===== src/rtl/adc_resp_model_pkg.sv =====
// Shared types and constants for the ADC responder model (package adc_simu_pkg).
package adc_simu_pkg;

  localparam int ADC_DATA_W = 12;
  localparam int ADC_CH_W   = 5;

  localparam logic [15:0] LFSR_SEED = 16'hACE1;
  // Taps 16,14,13,11 mapped onto bits 15,13,12,10.
  localparam logic [15:0] LFSR_TAPS = 16'hB400;

  typedef enum logic [1:0] {
    IDLE,
    CONVERT,
    RESPOND
  } state_t;

  function automatic logic [15:0] lfsr_next(input logic [15:0] s);
    return {s[14:0], ^(s & LFSR_TAPS)};
  endfunction

  // Per-channel ramp increment STEP*(ch+1), formed at 17 bits then cut to 12.
  function automatic logic [ADC_DATA_W-1:0] ramp_inc(input logic [ADC_CH_W-1:0] ch,
                                                     input int unsigned        step);
    logic [16:0] prod;
    prod = 17'(step) * (17'(ch) + 17'd1);
    return prod[ADC_DATA_W-1:0];
  endfunction

endpackage


===== src/rtl/adc_resp_model_ramp_bank.sv =====
// Bank of per-channel 12-bit ramp registers with a read mux and an add-in-place update.
// Channels outside 0..NUM_CH-1 read as zero and are never written.
module adc_ramp_bank
  import adc_simu_pkg::*;
#(
  parameter int NUM_CH = 8
) (
  input  logic                  clk_clk,
  input  logic                  reset_reset_n,
  input  logic [ADC_CH_W-1:0]   rd_ch_i,
  output logic [ADC_DATA_W-1:0] rd_data_o,
  input  logic                  upd_en_i,
  input  logic [ADC_CH_W-1:0]   upd_ch_i,
  input  logic [ADC_DATA_W-1:0] upd_inc_i
);

  logic [ADC_DATA_W-1:0] ramp_q [NUM_CH];

  // Read mux; unmatched channel returns zero.
  always_comb begin
    rd_data_o = '0;
    for (int i = 0; i < NUM_CH; i++) begin
      if (rd_ch_i == ADC_CH_W'(i)) rd_data_o = ramp_q[i];
    end
  end

  // Ramp update, wrapping modulo 4096.
  always_ff @(posedge clk_clk or negedge reset_reset_n) begin
    if (!reset_reset_n) begin
      for (int i = 0; i < NUM_CH; i++) ramp_q[i] <= '0;
    end else begin
      for (int i = 0; i < NUM_CH; i++) begin
        if (upd_en_i && (upd_ch_i == ADC_CH_W'(i))) ramp_q[i] <= ramp_q[i] + upd_inc_i;
      end
    end
  end

endmodule


===== config.mk =====
export PLATFORM = asap7
export DESIGN_NAME = adc_ramp_bank
export DESIGN_NICKNAME = d
export VERILOG_FILES = /design/src/rtl/adc_resp_model_pkg.sv /design/src/rtl/adc_resp_model_ramp_bank.sv
export SDC_FILE = /design/constraint.sdc
export NUM_CORES = 1
export LEC_CHECK = 0
export BUFFER_PORTS_ARGS = -buffer_cell BUFx4_ASAP7_75t_R
export CAP_MARGIN = 20
export CORE_ASPECT_RATIO = 1.2
export CORE_MARGIN = 2
export CORE_UTILIZATION = 54
export CORNER = BC
export CTS_BUF_LIST = BUFx2_ASAP7_75t_R
export DETAILED_ROUTE_END_ITERATION = 12
export GPL_TIMING_DRIVEN = 0
export PLACE_DENSITY = 0.72
export REMOVE_ABC_BUFFERS = 1
export SETUP_SLACK_MARGIN = 5.0
export SYNTH_ARGS = -nofsm -noshare
export SYNTH_HDL_FRONTEND = slang
export SYNTH_SLANG_ARGS = --single-unit

===== constraint.sdc =====
# times in ps, capacitances in fF
create_clock -name clk_clk -period 540 [get_ports clk_clk]
set_clock_uncertainty 15 [all_clocks]
set_input_delay 108 -clock clk_clk [delete_from_list [all_inputs] [get_ports clk_clk]]
set_output_delay 108 -clock clk_clk [all_outputs]
set_load 2 [all_outputs]

==> results of run 1 <==
path summary, 6_finish.rpt:
check / startpoint / to / slack [ps] / depth (start not counted)
worst max-delay path: rd_ch_i[4] / rd_data_o[7] / 121 / 7
min in group asynchronous: reset_reset_n / ramp_q[94] / 65 / 1
worst min-delay path: ramp_q[95] / ramp_q[95] / 40 / 1
worst min register to register: ramp_q[95] / ramp_q[95] / 40 / 1
max in group asynchronous: reset_reset_n / ramp_q[2] / 386 / 1
worst max register to register: ramp_q[63] / ramp_q[70] / 222 / 10
logic make-up (layout without fill, tap and decap cells):
family,Yosys count,after routing,synth area share (%)
AND/OR/NAND/NOR,304,304,20.51
AO/OA/AOI/OAI,217,217,21.08
buffers and inverters,173,160,7.262
XOR/XNOR,159,159,18.60
flip-flops,96,96,26.54
adder cells (fa/ha/maj),53,53,5.976
other,1,96,0.03190
metal layers:
metal / wire [µm] / part of all wire, % / up-vias / GRT usage (%)
M1: - / - / 3480 / -
M2: 1107 / 39 / 5386 / 19.96
M3: 1440 / 51 / 501 / 17.67
M4: 235 / 8.3 / 25 / 1.674
M5: 32 / 1.1 / 0 / 1.370
M6: 0 / 0 / 0 / 0
M7: 0 / 0 / - / 0
critical path: cells and delay by family:
| family | cells | cell delay [ps] |
|---|---|---|
| buf+inv | 3 | 45 |
| compound gates | 1 | 23 |
| simple gates | 3 | 110 |
layout by cell type, fill, tap and decap left out, types with 3 or more instances in the layout:
cell and instances:
FAx1 17, MAJx2 36, OR2x2 10, TIEHIx1 96, OA21x2 32, AO22x1 16, AOI211x1 12, NAND2x1 58
OR3x1 41, OAI22x1 51, INVx1 106, BUFx4 36, NAND3x1 8, AND2x2 89, OR5x1 5, AND4x1 22
AO221x1 8, AO21x1 17, OA31x2 7, AO222x2 8, AND3x1 29, XOR2x2 6, XNOR2x2 153, NOR3x1 3
NOR2x1 21, AO32x1 5, AOI221x1 7, OAI21x1 16, OA211x2 34, DFFASRHQNx1 96, BUFx2 11, OR4x1 18
cell type report:
| class | instances | share of cell area [%] |
|---|---|---|
| Clock buffer | 11 | 0.5542 |
| Clock inverter | 5 | 0.2821 |
| Inverter | 108 | 3.295 |
| Multi-Input combinational cell | 733 | 62.70 |
| Sequential cell | 96 | 25.15 |
| Tap cell | 128 | 2.579 |
| Tie cell | 96 | 2.902 |
| Timing Repair Buffer | 36 | 2.539 |
power groups by stage:
stage	clock, mW	combinational, mW	sequential, mW
after floorplan	0	0.963	0.606
after global placement	0	1.05	0.640
after detailed placement	0	1.06	0.641
after CTS	0.135	1.06	0.631
after global routing	0.143	1.11	0.642
final	0.132	1.07	0.630
==> results by group, run 1 <==
Run status
  • Status: completed

Die
  • Initial Util: 54.83%
  • Die ar.: 397.9 µm²
  • Die width: 18.55 µm
  • # rows: 64
  • Area of the core: 250.1 µm²
  • IO Pins: 37
  • Die Ht: 21.46 µm

Setup path
  • Kind of end point of the critical path: primary output
  • Crit-path max FO: 12
  • Crit path cell chain: BUFx4 > INVx1 > NAND2x1 > OR4x1 > OAI22x1 > OR4x1 > BUFx4
  • Critical-path top delay cell: OR4x1
  • CP peak stage delay: 64 ps
  • Kind of critical path: in2out
  • Arrival time at the worst endpoint: 296 ps
  • Startpoint types: input port
  • Worst EP required: 417 ps

Finish
  • Multi-input gate area: 90.73 µm²
  • Final Cell Area: 144.7 µm²
  • Non-filler cells in the finished layout: 1213
  • Fillers: 1394
  • Largest regs: ramp_q (96)
  • Area Overhead vs Synth: 5.529%
  • Fin nets: 1122
  • Storage cell area: 36.39 µm²
  • Max FFs per register: 96
  • Final Util: 57.87%
  • Reg with most FFs: ramp_q
  • Share of cells above drive strength 1: 39.72%
  • ANT cells: 0

Clocking
  • Htree depth: 3
  • CTS buffer count: 9
  • Clock latency on the worst-skew pair: 54 ps
  • CTS tree: done
  • Clock transition at path regs: 36 ps
  • Clk sink count: 96
  • # hold bufs at CTS: 0
  • Clock buffer depth: 2
  • Post-CTS setup buffer count: 0
  • Post_cts resized: 0
  • CTS root buffer: BUFx2

Power
  • Sw frac: 39.73%
  • Clk pwr share: 7.2%
  • Final Power: 1.828 mW
  • Lkg Pwr: 88.43 nW
  • VDD IR max: 0.002738 V
  • Sw Pwr: 726.4 µW
  • Gate power share: 58.3%
  • Internal: 1.102 mW
  • Sequential Power Share: 34.5%
  • Pwr Density: 12630 nW/µm²

STA
  • Setup TNS: 0 ps
  • Worst setup margin: 120.5 ps
  • Fmax: 2384 MHz
  • Slew Limit Headroom: 34.92%
  • Tmin final: 419.5 ps
  • Slew Viols, Final: 0
  • Finish-stage setup viols: 0
  • RSZ-0062 raised after global routing: no
  • Period utilisation layout: 77.68%
  • WHS: 40.04 ps
  • Final Hold Vio Count: 0
  • Worst Max-Slew Pin Slew: 208.3 ps

Logic synthesis
  • Post-synth ARST share: 100.0%
  • Synth top cells by count: 153 x XNOR2x2, 106 x INVx1, 96 x DFFASRHQNx1
  • Most numerous cell in the Yosys netlist: XNOR2x2
  • Synth Register Bits: 96
  • Largest area contributor in the netlist: DFFASRHQNx1
  • Post-synthesis cell type count: 40
  • Avg Cell Area, Syn: 0.1367 µm²
  • Top FF cell, synth: DFFASRHQNx1
  • Top post-synthesis cells by area: DFFASRHQNx1 27%, XNOR2x2 18%, AND2x2 5.7%, OAI22x1 5.4%, NAND2x1 3.7%
  • Register area share after synthesis: 26.54%
  • Yosys top cell area share: 26.54%
  • Post-synthesis cell area: 137.1 µm²
  • Syn Inst Count: 1003
  • Synth warn: 1

GRT
  • GR Overflow Total: 0
  • Vias in the first global route: 7978
  • Largest net degree at the start of global routing: 97
  • First-pass GRT wire length: 4328 µm
  • GRT Util Overall: 8.434%

Placed design
  • Input/output buffers: 36
  • Dpl hpwl: 2100 µm
  • Placed inst area: 143.5 µm²
  • RePlAce Congestion: 0.5581
  • Placed cells: 1197
  • Setup slack after placement: 91.78 ps

Drt
  • DR vias/cell: 7.743
  • 1st-pass router iterations: 3
  • DRT Wirelength: 2816 µm
  • Via count: 9392
  • Drt drc: 0
  • Antenna-violating nets left: 0
  • Iteration-0 DRC Markers: 140
  • WL/cell: 2.322 µm

Hold path
  • HP Class: reg2reg

Flow run
  • Max-Cap Viols: 0
(Power assumes the default switching activity.)
==> inputs of run 2 (changes only) <==
--- a/config.mk
+++ b/config.mk
@@ -14,7 +14,7 @@
 export CTS_BUF_LIST = BUFx2_ASAP7_75t_R
 export DETAILED_ROUTE_END_ITERATION = 12
 export GPL_TIMING_DRIVEN = 0
-export PLACE_DENSITY = 0.72
+export PLACE_DENSITY = 0.75
 export REMOVE_ABC_BUFFERS = 1
 export SETUP_SLACK_MARGIN = 5.0
 export SYNTH_ARGS = -nofsm -noshare
==> constraint.sdc (replaced) <==
# times in ps, capacitances in fF
create_clock -name clk_clk -period 340 [get_ports clk_clk]
set_clock_uncertainty 15 [all_clocks]
set_input_delay 68 -clock clk_clk [delete_from_list [all_inputs] [get_ports clk_clk]]
set_output_delay 68 -clock clk_clk [all_outputs]
set_load 2 [all_outputs]
==> run 2 against run 1 <==
Effect of this change:
- sequential share of layout area stayed put
- non-clock buffer count unchanged
- clock power grew 54%
- largest cell class unchanged
- global-route usage fell by 0.067 points
- register-to-register slack lost 200 ps
- clock-buffer cell count grew 1
- highest routed layer unchanged
==> results by group, run 2 (same netlist as run 1, synthesis figures left out) <==
Setup path
  • Crit-path max FO: 32 (+20)
  • Worst r2r dst: ramp_q[70]
  • Kind of critical path: in2reg
  • Kind of end point of the critical path: flop
  • Critical Path Start: upd_inc_i[6]
  • Worst EP required: 365 ps (-52 ps)
  • Flop-to-flop setup slack: 23 ps (-199 ps)
  • R2r worst-path depth: 10 (unchanged)
  • Startpoint types: input port
  • Reg-to-Reg Start: ramp_q[63]
  • Arrival time at the worst endpoint: 355 ps (+59 ps)

Power
  • VDD IR max: 0.004559 V (+66%)
  • Pwr Density: 20010 nW/µm² (+58%)
  • Final Power: 2.896 mW (+58%)
  • Lkg Pwr: 88.51 nW (about the same)

Finish
  • Commonest non-fill, non-tap cell in the layout: XNOR2x2
  • Fin nets: 1122 (unchanged)
  • Commonest non-fill, non-tap cells in the layout: 153 x XNOR2x2, 104 x INVx1, 96 x DFFASRHQNx1, 96 x TIEHIx1, 89 x AND2x2
  • ANT cells: 0 (unchanged)
  • Area Overhead vs Synth: 5.529% (unchanged)
  • Max FFs per register: 96 (unchanged)
  • Final Util: 57.87% (unchanged)
  • Share of cells above drive strength 1: 40.18% (+0.46 points)
  • Largest regs: ramp_q (96)
  • Reg with most FFs: ramp_q

Die
  • Die width: 18.55 µm (unchanged)
  • Area of the core: 250.1 µm² (unchanged)
  • Die Ht: 21.46 µm (unchanged)
  • Die ar.: 397.9 µm² (unchanged)
  • IO Pins: 37 (unchanged)
  • Initial Util: 54.83% (unchanged)
  • # rows: 64 (unchanged)

Drt
  • DRT Wirelength: 2788 µm (-0.99%)
  • WL/cell: 2.298 µm (-0.99%)
  • Iteration-0 DRC Markers: 217 (+55%)
  • DR vias/cell: 7.761 (+0.23%)
  • Antenna-violating nets left: 0 (unchanged)
  • 1st-pass router iterations: 4 (+1)
  • Drt drc: 0 (unchanged)
  • Via count: 9414 (+0.23%)

GRT
  • First-pass GRT wire length: 4337 µm (+0.21%)
  • GR Overflow Total: 0 (unchanged)
  • Largest net degree at the start of global routing: 97 (unchanged)
  • Vias in the first global route: 8266 (+3.6%)
  • GRT Util Overall: 8.367% (-0.067 points)

STA
  • Period utilisation layout: 97.05%
  • RSZ-0062 raised after global routing: no
  • Finish-stage setup viols: 0 (unchanged)
  • Slew Limit Headroom: 29.63% (-5.3 points)
  • Worst setup margin: 10.03 ps (-110.5 ps)
  • Slew Viols, Final: 0 (unchanged)
  • Worst Max-Slew Pin Slew: 225.2 ps (+16.94 ps)
  • Fmax: 3031 MHz
  • Tmin final: 330.0 ps
  • Final Hold Vio Count: 0 (unchanged)

Clocking
  • Clock latency on the worst-skew pair: 53 ps (about the same)
  • CTS root buffer: BUFx2
  • Clk sink count: 96 (unchanged)
  • Post-CTS setup buffer count: 0 (unchanged)
  • CTS tree: done
  • Clock buffer depth: 2 (unchanged)
  • Clock transition at path regs: 37 ps (about the same)
  • Htree depth: 3 (unchanged)
  • CTS buffer count: 9 (unchanged)
  • # hold bufs at CTS: 0 (unchanged)

Placed design
  • Dpl hpwl: 2104 µm (+0.20%)
  • RePlAce Congestion: 0.5622 (+0.73%)
  • Input/output buffers: 36 (unchanged)
  • Setup slack after placement: -67.72 ps (-159.5 ps)

Run status
  • Status: completed

Hold path
  • HP Class: in2async

Flow run
  • Max-Cap Viols: 0 (unchanged)
run 2: cell types whose count changed in the layout (fill, tap and decap cells not counted), sizes merged:
cell	before	now
BUF	47	48
INV	113	112
run 2: power breakdown:
| group | total, mW | switching (mW) | internal [mW] |
|---|---|---|---|
| logic | 1.69 | 0.682 | 1.01 |
| registers | 0.999 | 0.314 | 0.685 |
| clock network | 0.203 | 0.151 | 0.0523 |
| total | 2.90 | 1.15 | 1.75 |
run 2: metal layers:
metal	global-route usage, %	routed length, µm	up-vias
M7	0	0	-
M6	0	0	0
M5	1.531	57	0
M4	1.879	251	33
M3	17.64	1415	485
M2	19.31	1062	5414
M1	-	-	3482
run 2: area by class of cell:
| class | instances | area, µm² |
|---|---|---|
| fill | 1413 | 105.4 |
| multi-input combinational | 733 | 90.78 |
| sequential | 96 | 36.39 |
| inverter | 108 | 4.797 |
| tie | 96 | 4.199 |
| tap | 128 | 3.732 |
| timing repair buffer | 36 | 3.674 |
| clock buffer | 12 | 0.8748 |
| clock inverter | 4 | 0.2624 |
run 2: critical path: stages:
cell and delay, ps:
BUFx4 30, INVx2 43, AOI22x1 16, OR2x2 20
AO221x1 32, MAJx2 25, MAJx2 21, FAx1 19
XOR2x2 32, NOR2x1 8, XNOR2x2 25
run 2: worst max path at each step:
stage,cells past startpoint,endpoint
floorplan,12,ramp_q[81]
global placement,11,ramp_q[70]
detailed placement,11,ramp_q[70]
CTS,6,rd_data_o[7]
global route,11,ramp_q[70]
finish,11,ramp_q[70]
run 2: repair_timing:
item | 4_1_cts | 5_1_grt
setup endpoints to repair | 6 | 2
hold endpoints to repair | 0 | 0
gates resized for setup | 3 | 2
run 2: metrics by stage:
step,std cells,cell area [µm²],setup TNS [ps],hold slack (ps)
after floorplan,1033,136.1,-81.74,36.10
after global placement,1197,143.5,-1424,38.46
after detailed placement,1197,143.5,-1496,38.80
after CTS,1213,144.7,0,31.85
after global routing,1213,144.7,0,24.02
final,1213,144.7,0,23.41
==> inputs of run 3 (changes only) <==
--- a/config.mk
+++ b/config.mk
@@ -9,12 +9,12 @@
 export CAP_MARGIN = 20
 export CORE_ASPECT_RATIO = 1.2
 export CORE_MARGIN = 2
-export CORE_UTILIZATION = 54
+export CORE_UTILIZATION = 45
 export CORNER = BC
 export CTS_BUF_LIST = BUFx2_ASAP7_75t_R
 export DETAILED_ROUTE_END_ITERATION = 12
 export GPL_TIMING_DRIVEN = 0
-export PLACE_DENSITY = 0.75
+export PLACE_DENSITY = 0.65
 export REMOVE_ABC_BUFFERS = 1
 export SETUP_SLACK_MARGIN = 5.0
 export SYNTH_ARGS = -nofsm -noshare
==> run 3 against run 2 <==
Effect of this change:
- routed wire length rose by 5.5%
- highest routed layer unchanged
- critical path type unchanged
- combinational power about the same
- total power up 0.34%
- worst setup slack got worse by 4.0 ps
- flip-flop and latch count stayed put
- sequential share of layout area decreased by 0.066 points
- core utilization fell by 9.5 points
- non-clock buffer count unchanged
- first-iteration DRC count is 5.1% higher
- final area grew 0.26%
- largest cell class unchanged
- global-route usage is 0.75 points lower
==> results by group, run 3 (same netlist as run 1, synthesis figures left out) <==
Finish
  • Largest regs: ramp_q (96)
  • Max FFs per register: 96 (unchanged)
  • Share of cells above drive strength 1: 40.18% (unchanged)
  • Fin nets: 1122 (unchanged)
  • Final Util: 48.35% (-9.5 points)
  • Reg with most FFs: ramp_q
  • ANT cells: 0 (unchanged)
  • Non-filler cells in the finished layout: 1225 (+0.99%)
  • Final Cell Area: 145.1 µm² (+0.26%)
  • Area Overhead vs Synth: 5.806%
  • Commonest non-fill, non-tap cells in the layout: 153 x XNOR2x2, 104 x INVx1, 96 x DFFASRHQNx1, 96 x TIEHIx1, 89 x AND2x2
  • Commonest non-fill, non-tap cell in the layout: XNOR2x2

Setup path
  • Kind of end point of the critical path: flop
  • Worst EP required: 367 ps (+2 ps)
  • R2r worst-path depth: 10 (unchanged)
  • CP Capture Point: ramp_q[70]
  • Critical Path Start: upd_inc_i[6]
  • Crit-path max FO: 32 (unchanged)
  • Reg-to-Reg Start: ramp_q[63]
  • Flop-to-flop setup slack: 19 ps (-4 ps)
  • Arrival time at the worst endpoint: 361 ps (+6 ps)
  • Startpoint types: input port
  • Worst r2r dst: ramp_q[70]
  • Kind of critical path: in2reg

STA
  • Slew Viols, Final: 0 (unchanged)
  • Setup TNS: 0 ps (unchanged)
  • Finish-stage setup viols: 0 (unchanged)
  • Final Hold Vio Count: 0 (unchanged)
  • RSZ-0062 raised after global routing: no
  • Worst Max-Slew Pin Slew: 202.0 ps (-23.20 ps)
  • WHS: 26.31 ps (+2.902 ps)
  • Period utilisation layout: 98.24% (+1.2 points)
  • Fmax: 2994 MHz (-1.2%)
  • Tmin final: 334.0 ps (+4.048 ps)
  • Worst setup margin: 5.986 ps (-4.048 ps)
  • Slew Limit Headroom: 36.88% (+7.2 points)

Clocking
  • CTS tree: done
  • Clock transition at path regs: 36 ps (about the same)
  • CTS root buffer: BUFx2
  • Clock buffer depth: 2 (unchanged)
  • Clk sink count: 96 (unchanged)
  • Htree depth: 3 (unchanged)
  • Clock latency on the worst-skew pair: 54 ps (about the same)
  • # hold bufs at CTS: 0 (unchanged)
  • CTS buffer count: 9 (unchanged)

Power
  • Gate power share: 58.3% (-0.2 points)
  • Internal: 1.744 mW (-0.29%)
  • Sw frac: 39.99% (+0.38 points)
  • Pwr Density: 20030 nW/µm² (about the same)
  • Sequential Power Share: 34.5% (about the same)
  • Sw Pwr: 1.162 mW (+1.3%)
  • Clk pwr share: 7.2% (+0.2 points)
  • VDD IR max: 0.004465 V (-2.1%)
  • Lkg Pwr: 88.56 nW (about the same)
  • Final Power: 2.906 mW (+0.34%)

Drt
  • DRT Wirelength: 2940 µm (+5.5%)
  • WL M4: 192 µm (-24%)
  • DR vias/cell: 7.674 (-1.1%)
  • Iteration-0 DRC Markers: 228 (+5.1%)
  • 1st-pass router iterations: 4 (unchanged)
  • Via count: 9401 (-0.14%)
  • M2 Wirelength: 1204 µm (+13%)
  • Drt drc: 0 (unchanged)
  • Top layer in use: M5
  • WL/cell: 2.400 µm (+4.4%)
  • WL M3: 1507 µm (+6.5%)
  • Antenna-violating nets left: 0 (unchanged)

Die
  • Die Ht: 23.12 µm (+7.8%)
  • Initial Util: 45.70% (-9.1 points)
  • Die width: 19.94 µm (+7.5%)
  • Die ar.: 460.9 µm² (+16%)
  • # rows: 70 (+9.4%)
  • Area of the core: 300.1 µm² (+20%)
  • IO Pins: 37 (unchanged)

Flow run
  • Max-Cap Viols: 0 (unchanged)

GRT
  • GR Overflow Total: 0 (unchanged)
  • First-pass GRT wire length: 4482 µm (+3.3%)
  • Vias in the first global route: 8247 (-0.23%)
  • Largest net degree at the start of global routing: 97 (unchanged)
  • GRT Util Overall: 7.618% (-0.75 points)

Placed design
  • Placed cells: 1209 (+1.0%)
  • Setup slack after placement: -71.56 ps (-3.836 ps)
  • Dpl hpwl: 2187 µm (+3.9%)
  • RePlAce Congestion: 0.5637 (+0.27%)
  • Input/output buffers: 36 (unchanged)
  • Placed inst area: 143.8 µm² (+0.24%)

Run status
  • Status: completed

Hold path
  • HP Class: in2async
-- run 3: power by group through the flow --
stage	logic (mW)	clock network (mW)	registers [mW]
final	1.69	0.209	1.00
after global routing	1.76	0.224	1.02
after CTS	1.69	0.212	1.00
after detailed placement	1.68	0	1.02
after global placement	1.67	0	1.02
after floorplan	1.53	0	0.962
-- run 3: repair_timing --
| action | in CTS | in global routing |
|---|---|---|
| hold endpoints to repair | 0 | 0 |
| gates resized for setup | 3 | 2 |
| setup buffers | 0 | 0 |
| endpoints found under the setup margin | 6 | 1 |
-- run 3: worst max-delay path, stage by stage --
cell and delay (ps):
BUFx4 29, INVx2 45, AOI22x1 17, OR2x2 20
AO221x1 33, MAJx2 26, MAJx2 21, FAx1 19
XOR2x2 32, NOR2x1 7, XNOR2x2 25
-- run 3: worst min path at each step --
| stage | end | cells after the start |
|---|---|---|
| final | ramp_q[94] | 1 |
| after global routing | ramp_q[93] | 1 |
| after CTS | ramp_q[24] | 3 |
| after detailed placement | ramp_q[95] | 1 |
| after global placement | ramp_q[95] | 1 |
| after floorplan | ramp_q[0] | 0 |
-- run 3: layout make-up --
cell class                 count  area [µm²]
sequential                    96       36.39
tap                          140       4.082
inverter                     108       4.797
tie                           96       4.199
clock inverter                 7      0.5103
fill                        1569       155.0
timing repair buffer          36       3.674
clock buffer                   9      0.6561
multi-input combinational    733       90.78
-- run 3: metal layers --
layer	vias up	GRT usage, %
M3	402	16.06
M4	26	1.492
M1	3480	-
M6	0	0
M7	-	0
M5	0	1.282
M2	5493	17.90
